$ cat src/rtl/zx_pkg.sv
// Shared definitions for the ZX Spectrum keyboard block.
// Holds the PS/2 set-2 prefix codes, the receiver state encoding and the
// scancode-to-matrix lookup.
// The matrix is a flat 40-bit vector: key index = row*5 + col.
// Column 0 is the outermost key of each half-row.
package zx_pkg;

  localparam logic [7:0] PFX_BREAK = 8'hF0;
  localparam logic [7:0] PFX_EXT   = 8'hE0;

  localparam int NROWS = 8;
  localparam int NCOLS = 5;
  localparam int NKEYS = NROWS * NCOLS;

  // Set-2 make code of every matrix position, in key-index order.
  localparam logic [7:0] KEY_CODE [NKEYS] = '{
    8'h12, 8'h1A, 8'h22, 8'h21, 8'h2A,   // row0: CapsShift Z X C V
    8'h1C, 8'h1B, 8'h23, 8'h2B, 8'h34,   // row1: A S D F G
    8'h15, 8'h1D, 8'h24, 8'h2D, 8'h2C,   // row2: Q W E R T
    8'h16, 8'h1E, 8'h26, 8'h25, 8'h2E,   // row3: 1 2 3 4 5
    8'h45, 8'h46, 8'h3E, 8'h3D, 8'h36,   // row4: 0 9 8 7 6
    8'h4D, 8'h44, 8'h43, 8'h3C, 8'h35,   // row5: P O I U Y
    8'h5A, 8'h4B, 8'h42, 8'h3B, 8'h33,   // row6: Enter L K J H
    8'h29, 8'h14, 8'h3A, 8'h31, 8'h32    // row7: Space SymShift M N B
  };

  localparam int KEY_CAPS = 0;   // row0 col0
  localparam int KEY_ZERO = 20;  // row4 col0
  localparam int KEY_SYM  = 36;  // row7 col1

  localparam logic [7:0] SC_RSHIFT = 8'h59;
  localparam logic [7:0] SC_BKSP   = 8'h66;
  localparam logic [7:0] SC_CTRL   = 8'h14;

  typedef enum logic [1:0] {
    RX_IDLE,
    RX_DATA,
    RX_PARITY,
    RX_STOP
  } rx_state_t;

  // Set of matrix keys touched by a scancode. Behind an E0 prefix only
  // right Ctrl maps; everything else extended is ignored.
  function automatic logic [NKEYS-1:0] key_mask(input logic [7:0] code,
                                                input logic       ext);
    logic [NKEYS-1:0] m;
    m = '0;
    if (ext) begin
      if (code == SC_CTRL) m[KEY_SYM] = 1'b1;
    end else begin
      for (int i = 0; i < NKEYS; i++) begin
        if (code == KEY_CODE[i]) m[i] = 1'b1;
      end
      if (code == SC_RSHIFT) m[KEY_CAPS] = 1'b1;
      // Backspace is CapsShift+0 on the Spectrum.
      if (code == SC_BKSP) begin
        m[KEY_CAPS] = 1'b1;
        m[KEY_ZERO] = 1'b1;
      end
    end
    return m;
  endfunction

endpackage

$ cat src/rtl/ps2_rx.sv
// PS/2 device-to-host byte receiver.
// Synchronizes and glitch-filters ps2c/ps2d, strobes on each filtered ps2c
// falling edge, frames start/8 data/odd parity/stop and drops partial
// frames after TIMEOUT clocks of ps2c inactivity.
// Ports:
//   clock, reset : system clock, async active-high reset
//   ps2c, ps2d   : raw PS/2 clock and data (asynchronous)
//   data         : last correctly received byte
//   valid        : one-clock strobe when data is updated
module ps2_rx
  import zx_pkg::*;
#(
  parameter int FILTER  = 4,
  parameter int TIMEOUT = 3500
) (
  input  logic       clock,
  input  logic       reset,
  input  logic       ps2c,
  input  logic       ps2d,
  output logic [7:0] data,
  output logic       valid
);

  localparam int FW = $clog2(FILTER + 1);
  localparam int TW = $clog2(TIMEOUT + 1);

  logic c_meta_q, c_sync_q, d_meta_q, d_sync_q;
  logic c_filt_q, c_filt_d, d_filt_q, d_filt_d;
  logic [FW-1:0] c_cnt_q, c_cnt_d, d_cnt_q, d_cnt_d;
  logic [TW-1:0] to_q, to_d;
  rx_state_t state_q, state_d;
  logic [2:0] bitcnt_q, bitcnt_d;
  logic [7:0] sh_q, sh_d, data_q, data_d;
  logic par_q, par_d;
  logic valid_q, valid_d;
  logic strobe, rx_bit, timed_out;

  // Input conditioning: the filtered level only moves after FILTER
  // consecutive synchronized samples disagree with it.
  always_comb begin
    c_filt_d = c_filt_q;
    c_cnt_d  = '0;
    if (c_sync_q != c_filt_q) begin
      if (c_cnt_q == FW'(FILTER - 1)) c_filt_d = c_sync_q;
      else                            c_cnt_d  = c_cnt_q + 1'b1;
    end
    d_filt_d = d_filt_q;
    d_cnt_d  = '0;
    if (d_sync_q != d_filt_q) begin
      if (d_cnt_q == FW'(FILTER - 1)) d_filt_d = d_sync_q;
      else                            d_cnt_d  = d_cnt_q + 1'b1;
    end
  end

  assign strobe = c_filt_q & ~c_filt_d;
  assign rx_bit = d_filt_q;

  // Timeout counter restarts on every bit and saturates while idle.
  always_comb begin
    if (strobe)                     to_d = '0;
    else if (to_q == TW'(TIMEOUT))  to_d = to_q;
    else                            to_d = to_q + 1'b1;
  end

  assign timed_out = (state_q != RX_IDLE) && (to_q == TW'(TIMEOUT));

  // Frame FSM.
  always_comb begin
    state_d  = state_q;
    bitcnt_d = bitcnt_q;
    sh_d     = sh_q;
    par_d    = par_q;
    data_d   = data_q;
    valid_d  = 1'b0;
    if (strobe) begin
      case (state_q)
        RX_IDLE: begin
          if (!rx_bit) begin
            state_d  = RX_DATA;
            bitcnt_d = '0;
          end
        end
        RX_DATA: begin
          sh_d     = {rx_bit, sh_q[7:1]};
          bitcnt_d = bitcnt_q + 1'b1;
          if (bitcnt_q == 3'd7) state_d = RX_PARITY;
        end
        RX_PARITY: begin
          par_d   = rx_bit;
          state_d = RX_STOP;
        end
        RX_STOP: begin
          // Odd parity across data+parity, stop must be high.
          if (rx_bit && (^{sh_q, par_q})) begin
            data_d  = sh_q;
            valid_d = 1'b1;
          end
          state_d = RX_IDLE;
        end
        default: state_d = RX_IDLE;
      endcase
    end else if (timed_out) begin
      state_d = RX_IDLE;
    end
  end

  always_ff @(posedge clock or posedge reset) begin
    if (reset) begin
      c_meta_q <= 1'b1;
      c_sync_q <= 1'b1;
      d_meta_q <= 1'b1;
      d_sync_q <= 1'b1;
      c_filt_q <= 1'b1;
      d_filt_q <= 1'b1;
      c_cnt_q  <= '0;
      d_cnt_q  <= '0;
      to_q     <= '0;
      state_q  <= RX_IDLE;
      bitcnt_q <= '0;
      valid_q  <= 1'b0;
    end else begin
      c_meta_q <= ps2c;
      c_sync_q <= c_meta_q;
      d_meta_q <= ps2d;
      d_sync_q <= d_meta_q;
      c_filt_q <= c_filt_d;
      d_filt_q <= d_filt_d;
      c_cnt_q  <= c_cnt_d;
      d_cnt_q  <= d_cnt_d;
      to_q     <= to_d;
      state_q  <= state_d;
      bitcnt_q <= bitcnt_d;
      valid_q  <= valid_d;
    end
  end

  // Datapath registers: only meaningful when qualified by state/valid.
  always_ff @(posedge clock) begin
    sh_q   <= sh_d;
    par_q  <= par_d;
    data_q <= data_d;
  end

  assign data  = data_q;
  assign valid = valid_q;

endmodule

$ cat src/rtl/keyboard.sv
// PS/2 keyboard to ZX Spectrum 48 8x5 key matrix.
// Decodes set-2 make/break/extended sequences into a matrix register and
// answers ULA port-FE reads combinationally.
// Ports:
//   clock, reset : system clock, async active-high reset
//   ps2c, ps2d   : raw PS/2 clock and data
//   row          : a[15:8], a low bit selects that matrix row
//   q            : active-low column bits, bit0 = outermost key
//   pressed      : one-clock pulse per mapped make code
module keyboard
  import zx_pkg::*;
#(
  parameter int FILTER  = 4,
  parameter int TIMEOUT = 3500
) (
  input  logic       clock,
  input  logic       reset,
  input  logic       ps2c,
  input  logic       ps2d,
  input  logic [7:0] row,
  output logic [4:0] q,
  output logic       pressed
);

  logic [7:0] rx_data;
  logic       rx_valid;

  ps2_rx #(
    .FILTER (FILTER),
    .TIMEOUT(TIMEOUT)
  ) u_rx (
    .clock(clock),
    .reset(reset),
    .ps2c (ps2c),
    .ps2d (ps2d),
    .data (rx_data),
    .valid(rx_valid)
  );

  logic             rel_q, rel_d, ext_q, ext_d;
  logic [NKEYS-1:0] key_q, key_d, mask;
  logic             pressed_q, pressed_d;
  logic [4:0]       col_or;

  // Decoder: prefixes set flags, any other byte consumes them.
  always_comb begin
    mask      = key_mask(rx_data, ext_q);
    rel_d     = rel_q;
    ext_d     = ext_q;
    key_d     = key_q;
    pressed_d = 1'b0;
    if (rx_valid) begin
      if (rx_data == PFX_BREAK) begin
        rel_d = 1'b1;
      end else if (rx_data == PFX_EXT) begin
        ext_d = 1'b1;
      end else begin
        if (rel_q) begin
          key_d = key_q & ~mask;
        end else begin
          key_d     = key_q | mask;
          pressed_d = |mask;
        end
        rel_d = 1'b0;
        ext_d = 1'b0;
      end
    end
  end

  always_ff @(posedge clock or posedge reset) begin
    if (reset) begin
      rel_q     <= 1'b0;
      ext_q     <= 1'b0;
      key_q     <= '0;
      pressed_q <= 1'b0;
    end else begin
      rel_q     <= rel_d;
      ext_q     <= ext_d;
      key_q     <= key_d;
      pressed_q <= pressed_d;
    end
  end

  // Read path: OR the columns of every selected row, then invert.
  always_comb begin
    col_or = '0;
    for (int r = 0; r < NROWS; r++) begin
      if (!row[r]) col_or = col_or | key_q[r*NCOLS +: NCOLS];
    end
  end

  assign q       = ~col_or;
  assign pressed = pressed_q;

endmodule
$ cat config.mk
export PLATFORM = asap7
export DESIGN_NAME = keyboard
export DESIGN_NICKNAME = d
export VERILOG_FILES = /design/src/rtl/zx_pkg.sv /design/src/rtl/ps2_rx.sv /design/src/rtl/keyboard.sv
export SDC_FILE = /design/constraint.sdc
export NUM_CORES = 1
export LEC_CHECK = 0
export ABC_CLOCK_PERIOD_IN_PS = 290
export BUFFER_PORTS_ARGS = -buffer_cell BUFx2_ASAP7_75t_R
export CAP_MARGIN = 15
export CORE_ASPECT_RATIO = 1.4
export CORE_MARGIN = 1.2
export CORE_UTILIZATION = 40
export CORNER = BC
export CTS_CLUSTER_DIAMETER = 5
export DETAILED_ROUTE_END_ITERATION = 8
export SLEW_MARGIN = 20
export SYNTH_ARGS = -nofsm -noshare
export SYNTH_HDL_FRONTEND = slang
export SYNTH_SLANG_ARGS = --single-unit
export TNS_END_PERCENT = 20
$ cat constraint.sdc
# times in ps, capacitances in fF
create_clock -name clock -period 290 [get_ports clock]
set_clock_uncertainty 15 [all_clocks]
set_input_delay 58 -clock clock [delete_from_list [all_inputs] [get_ports clock]]
set_output_delay 58 -clock clock [all_outputs]
set_load 2 [all_outputs]
==> results.toml, run 1 <==
[synthesis]
yosys-top-cells-count = "DFFASRHQNx1 (73), AND2x2 (51), OR3x1 (38)"
synth_top_area_cell = "DFFASRHQNx1"
async_flop_share = 0.8111
netlist_area_um2 = 73.88
yosysWarningCount = 1
synth_top_area_share = 0.3746
synth_cells = 512
postSynthAreaPerCell_um2 = 0.1443
yosys.cell_types.count = 37
ys.flop_type = "DFFASRHQNx1"
synth_seq_cells = 90
ys_top_cells_by_area = "DFFASRHQNx1 (37%), DFFHQNx1 (6.7%), AND2x2 (6.0%)"
ys_seq_area_frac = 0.4417
synth_most_common_cell = "DFFASRHQNx1"

[timing]
period_minus_slack_ps = 256.5
finalHoldViolCount = 0
setup_tns_ps = 0
setup_viol = 0
fmax_ghz = 3.898
maxSlewHeadroom = 0.6566
tightest_slew_ps = 109.9
fin_crit_sh = 0.8846
finalWorstSetupSlack_ps = 33.48
whs_ps = 3.405
drv_slew = 0
rsz0062_at_grt = "false"

[grt]
grt_pass1_wl_um = 2326
grt_max_degree = 38
first_global_vias = 4613
grt_use_total = 0.07047
grt_overflow_total = 0

[clocking]
path_clk_slew_ps = 21
clock-sinks = 90
insertion_delay_ps = 49
cts_resized = 0
numCtsBuffers = 9
hold_buffers = 2
cts_htree_levels = 3
root_buffer = "BUFx4"
cts_setup_buffers = 0
cts_tree = "done"
clock_path_buffers = 2

[run_status]
status = "complete, no violations"

[drt]
drt_iter0_drc = 75
wirelength_um = 1433
drc = 0
wire_per_inst_um = 1.971
vias = 5006
via_per_inst = 6.886
drtAntennaViolNets = 0
detail_route.first_pass.iterations = 3

[pwr]
power_uw = 867.5
combPwrFrac = 0.194
pwr-share-clk = 0.316
seqPwrFrac = 0.490
irDropWorstVdd_mv = 3.743
internal-power_uw = 588.6
powerDensity_mw_per_mm2 = 10440
swShare = 0.3214
leakagePower_nw = 46.04
switchingPower_uw = 278.8

[die]
die_w_um = 13.89
core_area_um2 = 178.4
io_pins = 18
dieArea_um2 = 256.6
die_height_um = 18.48
start_util = 0.4140
rows = 58

[job]
drv_cap = 0

[placement]
place_ws_ps = 35.92
port_buffers = 17
place_area_um2 = 81.23
dpl.hpwl_um = 1114
gp_congestion = 0.5659

[worst_setup_path]
cp-start-kind = "flip-flop"
cp_data_arrival_time_ps = 280
cp-end-kind = "flip-flop"
crit_type = "flip-flop to flip-flop"
worstPathMaxFanout = 5
required_ps = 313

[final_layout]
nNetsFinal = 618
fill_cells = 930
n_antenna_cell = 0
stdcell_area_um2 = 83.08
area_growth_pct = 12.45
drive_gt1_frac = 0.3142

[min_path]
hp-class = "input pin to flip-flop"
==> power groups by stage <==
stage / Sequential (mW) / Clock (mW) / Combinational (mW)
2_1_floorplan: 0.435 / 0 / 0.142
3_3_place_gp: 0.435 / 0 / 0.164
3_5_place_dp: 0.437 / 0 / 0.168
4_1_cts: 0.425 / 0.281 / 0.169
5_1_grt: 0.429 / 0.293 / 0.178
6_report: 0.425 / 0.274 / 0.168
==> cell families (layout without fill, tap and decap cells) <==
family                 Yosys count  after routing  share of synthesized area
buffers and inverters           57             84                    0.04460
AO/OA/AOI/OAI                  125            125                     0.1964
flip-flops                      90             90                     0.4417
XOR/XNOR                        15             15                    0.03256
other                            1             73                  0.0005921
AND/OR/NAND/NOR                224            224                     0.2842
==> worst max-delay path, cell delays in order (launching register included) <==
cell	delay [ps]
DFFASRHQNx1	58
OR5x1	46
OR4x2	39
OR2x6	23
OR3x2	27
XOR2x2	25
AND2x2	14
==> through the flow <==
| step | std cells | util |
|---|---|---|
| detailed placement | 708 | 0.4552 |
| CTS | 726 | 0.4652 |
| global placement | 708 | 0.4552 |
| global route | 727 | 0.4656 |
| finish | 727 | 0.4656 |
| floorplan | 584 | - |
==> layout make-up <==
cell class	count	area [um^2]	share of cell area
flip-flops and latches	90	32.63	0.3928
repair buffers	36	2.916	0.03510
well taps	116	3.383	0.04072
clock buffers	12	1.298	0.01562
multi-input cells	364	37.91	0.4563
tie cells	73	3.193	0.03843
clock inverters	4	0.3353	0.004037
inverters	32	1.414	0.01702
==> final timing paths <==
kind	startpoint	end	slack (ps)	depth (start not counted)
setup / recovery	u_rx.to_q[1]	u_rx.to_q[11]	33	6
hold / removal	ps2d	u_rx.d_meta_q	3	2
setup reg to reg	u_rx.to_q[1]	u_rx.to_q[11]	33	6
hold reg to reg	u_rx.d_meta_q	u_rx.d_sync_q	14	1
max in group asynchronous	reset	key_q[39]	182	3
min in group asynchronous	reset	key_q[36]	10	2
==> sequential cells by signal, indices dropped and copies added (netlist names), 2 cells and up <==
signal	count
key_q	40
u_rx.to_q	12
u_rx.data	8
u_rx.sh_q	8
u_rx.bitcnt_q	3
u_rx.c_cnt_q	3
u_rx.d_cnt_q	3
u_rx.state_q	2
==> routing by layer <==
layer | wire length (um) | up-vias | GRT usage
M3 | 844 | 199 | 0.1701
M7 | 0 | - | 0
M2 | 493 | 2855 | 0.1354
M1 | - | 1928 | -
M4 | 68 | 24 | 0.01646
M6 | 0 | 0 | 0
M5 | 27 | 0 | 0.01602
==> placed cells by master, fill, tap and decap left out, types with 22 or more instances in the layout <==
| cell | instances |
|---|---|
| AND2x2 | 51 |
| AND3x1 | 28 |
| AND4x1 | 26 |
| BUFx2 | 22 |
| DFFASRHQNx1 | 73 |
| INVx1 | 31 |
| NAND2x1 | 31 |
| OA21x2 | 34 |
| OAI21x1 | 29 |
| OR3x1 | 38 |
| TIEHIx1 | 73 |
Note: power is estimated with default switching activity, not from simulation.
==> inputs of run 2 (changes only) <==
--- a/config.mk
+++ b/config.mk
@@ -14,6 +14,7 @@
 export CORNER = BC
 export CTS_CLUSTER_DIAMETER = 5
 export DETAILED_ROUTE_END_ITERATION = 8
+export RECOVER_POWER = 50
 export SLEW_MARGIN = 20
 export SYNTH_ARGS = -nofsm -noshare
 export SYNTH_HDL_FRONTEND = slang
==> results.toml, run 2 (synthesis gave the netlist of run 1 again) <==
[clocking]
clock-sinks = 90
path_clk_slew_ps = 21
cts_resized = 0
cts_tree = "done"
root_buffer = "BUFx4"
clock_path_buffers = 2
numCtsBuffers = 9
hold_buffers = 2
cts_htree_levels = 3
cts_setup_buffers = 0
insertion_delay_ps = 49

[die]
io_pins = 18
die_w_um = 13.89
start_util = 0.4140
rows = 58
dieArea_um2 = 256.6
core_area_um2 = 178.4
die_height_um = 18.48

[timing]
rsz0062_at_grt = "false"
fin_crit_sh = 0.8846
tightest_slew_ps = 196.7
period_minus_slack_ps = 256.5
finalHoldViolCount = 0
maxSlewHeadroom = 0.3853
finalWorstSetupSlack_ps = 33.48
whs_ps = 3.405
setup_tns_ps = 0
fmax_ghz = 3.898
setup_viol = 0
drv_slew = 0

[drt]
drc = 0
wire_per_inst_um = 1.972
drtAntennaViolNets = 0
detail_route.first_pass.iterations = 3
via_per_inst = 6.884
vias = 5005
drt_iter0_drc = 75
wirelength_um = 1434

[final_layout]
drive_gt1_frac = 0.3126
nNetsFinal = 618
stdcell_area_um2 = 82.97
n_antenna_cell = 0
area_growth_pct = 12.31
fill_cells = 932
final_cell_mix = "DFFASRHQNx1 (73), TIEHIx1 (73), AND2x2 (51)"
largest_register_ffs = 40
seqCellArea_um2 = 32.63
reg_top3 = "key_q (40), u_rx.to_q (12)"
fin_util = 0.4650
multi_input_area_um2 = 37.91
regMostFlops = "key_q"
final_cells = 727

[grt]
grt_use_total = 0.07047
first_global_vias = 4613
grt_overflow_total = 0
grt_max_degree = 38
grt_pass1_wl_um = 2326

[pwr]
powerDensity_mw_per_mm2 = 10450
irDropWorstVdd_mv = 3.735
power_uw = 867.0
leakagePower_nw = 45.92

[placement]
dpl.hpwl_um = 1114
dpl.cell_count = 708
gp_congestion = 0.5659
place_ws_ps = 35.92
port_buffers = 17
place_area_um2 = 81.23

[worst_setup_path]
cp_slowest_cell = "DFFASRHQNx1"
required_ps = 313
cp-end-kind = "flip-flop"
slowest_delay_ps = 58
worstPathMaxFanout = 5
cp_data_arrival_time_ps = 280
cp-start-kind = "flip-flop"
critPathTopFamily = "simple AND/OR/NAND/NOR gates"
crit_type = "flip-flop to flip-flop"
cp_cell_sequence = "OR5x1, OR4x2, OR2x6, OR3x2, XOR2x2, AND2x2"
path_buf_inv = 0

[run_status]
status = "complete, no violations"

[job]
drv_cap = 0

[min_path]
hp-class = "input pin to flip-flop"
run 2: cell count changes in the layout (fill, tap and decap cells not counted):
cell / change
BUFx2: +2
BUFx3: -1
BUFx6f: -1
INVx2: -1
INVx1: +1
run 2: final cells by class:
class / instances / area share
clock inverter: 4 / 0.004041
tie: 73 / 0.03848
inverter: 32 / 0.01687
multi-input combinational: 364 / 0.4569
sequential: 90 / 0.3933
tap: 116 / 0.04077
timing repair buffer: 36 / 0.03409
clock buffer: 12 / 0.01564
run 2: per-layer routing:
metal | vias up | global-route usage | routed length (um) | share of wire
M1 | 1928 | - | - | -
M2 | 2854 | 0.1354 | 493 | 0.34
M3 | 199 | 0.1701 | 844 | 0.59
M4 | 24 | 0.01646 | 68 | 0.047
M5 | 0 | 0.01602 | 27 | 0.019
M6 | 0 | 0 | 0 | 0
M7 | - | 0 | 0 | 0
run 2: worst paths after layout:
path,from,end,slack [ps],cells after the start
worst min-delay path,ps2d,u_rx.d_meta_q,3,2
worst max register to register,u_rx.to_q[1],u_rx.to_q[11],33,6
worst min register to register,u_rx.d_meta_q,u_rx.d_sync_q,14,1
worst max-delay path,u_rx.to_q[1],u_rx.to_q[11],33,6
max in group asynchronous,reset,key_q[39],109,3
min in group asynchronous,reset,key_q[36],36,2
run 2: power by group:
part | switching (mW) | internal (mW)
Sequential | 0.0445 | 0.381
Clock | 0.160 | 0.114
Combinational | 0.0747 | 0.0929
==> inputs of run 3 (changes only) <==
--- a/config.mk
+++ b/config.mk
@@ -5,6 +5,7 @@
 export SDC_FILE = /design/constraint.sdc
 export NUM_CORES = 1
 export LEC_CHECK = 0
+export ABC_AREA = 1
 export ABC_CLOCK_PERIOD_IN_PS = 290
 export BUFFER_PORTS_ARGS = -buffer_cell BUFx2_ASAP7_75t_R
 export CAP_MARGIN = 15
==> results.toml, run 3 <==
[run_status]
status = "complete, no violations"

[die]
die_height_um = 19.06
rows = 61
io_pins = 18
die_w_um = 14.30
core_area_um2 = 194.8
start_util = 0.4071
dieArea_um2 = 272.5

[timing]
fmax_ghz = 3.982
rsz0062_at_grt = "false"
maxSlewHeadroom = 0.5257
period_minus_slack_ps = 251.1
fin_crit_sh = 0.8660
setup_viol = 0
finalHoldViolCount = 0
drv_slew = 0
tightest_slew_ps = 151.8
finalWorstSetupSlack_ps = 38.86
setup_tns_ps = 0

[clocking]
cts_setup_buffers = 0
cts_tree = "done"
insertion_delay_ps = 49
root_buffer = "BUFx4"
clock_path_buffers = 2
clock-sinks = 90
path_clk_slew_ps = 20
cts_htree_levels = 3
numCtsBuffers = 9
cts_resized = 0

[worst_setup_path]
cp-start-kind = "flip-flop"
startpoint = "u_rx.data[2]"
cp_cell_sequence = "NAND2x2, NOR2x1, AND3x4, NOR2x2, INVx2, NOR2x2, BUFx6f, NAND2x1, NAND2x1, OA21x2"
cp_data_arrival_time_ps = 272
required_ps = 311
cp_slowest_cell = "DFFHQNx1"
cp-end-kind = "flip-flop"
crit_type = "flip-flop to flip-flop"
worstPathMaxFanout = 16
path_buf_inv = 2
timing.rr.start = "u_rx.data[2]"
ff2ff_setup_slack_ps = 39
slowest_delay_ps = 56
critPathTopFamily = "simple AND/OR/NAND/NOR gates"

[synthesis]
async_flop_share = 0.8111
synthSimpleGateAreaFrac = 0.3390
ys_seq_area_frac = 0.4115
synth_most_common_cell = "NOR2x1"
postSynthAreaPerCell_um2 = 0.1279
yosys-top-cells-count = "NOR2x1 (100), INVx1 (99), NAND2x1 (99)"
synth_xor_area_frac = 0.02041
synth-adder-area-share = 0
synth_seq_cells = 90
netlist_area_um2 = 79.30
synth_comb_area_leader = "simple AND/OR/NAND/NOR gates"
synth_top_area_share = 0.3490
synth_top_area_cell = "DFFASRHQNx1"
ys.flop_type = "DFFASRHQNx1"
synth_compound_area_frac = 0.1517
yosys.cell_types.count = 36
synth_cells = 620
ys_top_cells_by_area = "DFFASRHQNx1 (35%), NOR2x1 (11%), NAND2x1 (11%)"
yosysWarningCount = 1

[final_layout]
largest_register_ffs = 40
final_cell_mix = "NOR2x1 (100), INVx1 (99), NAND2x1 (99)"
regMostFlops = "key_q"
reg_top3 = "key_q (40), u_rx.to_q (12)"
n_antenna_cell = 0
area_growth_pct = 12.15
drive_gt1_frac = 0.1572
nNetsFinal = 732
final_common_cell = "NOR2x1"

[drt]
via_per_inst = 5.961
vias = 5049
drt_iter0_drc = 85
drc = 0
drtAntennaViolNets = 0
detail_route.first_pass.iterations = 3
wirelength_um = 1443
wire_per_inst_um = 1.704

[grt]
grt_use_total = 0.06672
grt_overflow_total = 0
grt_pass1_wl_um = 2343
grt_max_degree = 43
first_global_vias = 4921

[pwr]
leakagePower_nw = 47.33
irDropWorstVdd_mv = 3.149
swShare = 0.3327
internal-power_uw = 597.2
combPwrFrac = 0.215
seqPwrFrac = 0.465
switchingPower_uw = 297.8
pwr-share-clk = 0.320
powerDensity_mw_per_mm2 = 10060

[job]
drv_cap = 0

[min_path]
min-delay-start = "ps2d"
hp-class = "input pin to flip-flop"

[placement]
place_ws_ps = 42.66
dpl.hpwl_um = 1182
gp_congestion = 0.5895
port_buffers = 17
## run 3: cell types whose count changed after synthesis, moves of 12 or more
cell	change
AND2x2	-27
AND3x1	-15
AND4x1	-22
AO21x1	+46
AOI21x1	-15
AOI22x1	+12
INVx1	+67
NAND2x1	+68
NOR2x1	+84
OA21x2	-19
OA22x2	-18
OR3x1	-37
## run 3: power groups by stage
stage                     Sequential (mW)  Clock (mW)  Combinational, mW
after floorplan                     0.425           0              0.174
after global placement              0.428           0              0.189
after detailed placement            0.428           0              0.191
after CTS                           0.417       0.294              0.193
after global routing                0.419       0.305              0.204
final                               0.416       0.287              0.192
## run 3: worst paths after layout
check                             endpoint  cells after the start
setup / recovery                 key_q[20]                     10
hold / removal               u_rx.d_meta_q                      2
setup reg to reg                 key_q[20]                     10
hold reg to reg              u_rx.d_sync_q                      1
max in group asynchronous        key_q[33]                      4
min in group asynchronous  u_rx.c_cnt_q[1]                      3
## run 3: stage by stage
| stage | hold WS, ps | cells | cell area [um^2] | util | power (mW) |
|---|---|---|---|---|---|
| floorplan | 15.83 | 692 | 82.45 | - | 0.5981 |
| global placement | 16.77 | 827 | 87.01 | 0.4467 | 0.6165 |
| detailed placement | 17.01 | 827 | 87.01 | 0.4467 | 0.6196 |
| CTS | 1.005 | 846 | 88.97 | 0.4568 | 0.9044 |
| global route | 0.1502 | 847 | 88.94 | 0.4566 | 0.9281 |
| finish | 2.979 | 847 | 88.94 | 0.4566 | 0.8951 |
## run 3: what timing repair did
item | 4_1_cts | 5_1_grt
hold buffers | 3 | 1
hold endpoints to repair | 8 | 1
setup endpoints to repair | 0 | 0
## run 3: area by class of cell
cell class / instances / area (um^2)
clock buffers: 13 / 1.473
repair buffers: 33 / 2.726
inverters: 103 / 4.564
clock inverters: 3 / 0.2624
well taps: 122 / 3.558
flip-flops and latches: 90 / 32.63
fillers: 1085 / 105.8
multi-input cells: 410 / 40.53
tie cells: 73 / 3.193
## run 3: kinds of logic after synthesis
kind of cell,count (synthesis)
and+or+nand+nor,285
buffers and inverters,119
AOI/OAI and AO/OA,115
DFF,90
xor gates and xnor gates,10
other,1
## run 3: metal layers
layer / wire length [um] / part of all wire / up-vias / global-route usage
M1: - / - / 2083 / -
M2: 495 / 0.34 / 2823 / 0.1215
M3: 868 / 0.60 / 122 / 0.1662
M4: 44 / 0.030 / 21 / 0.01015
M5: 34 / 0.024 / 0 / 0.02138
M6: 0 / 0 / 0 / 0
M7: 0 / 0 / - / 0
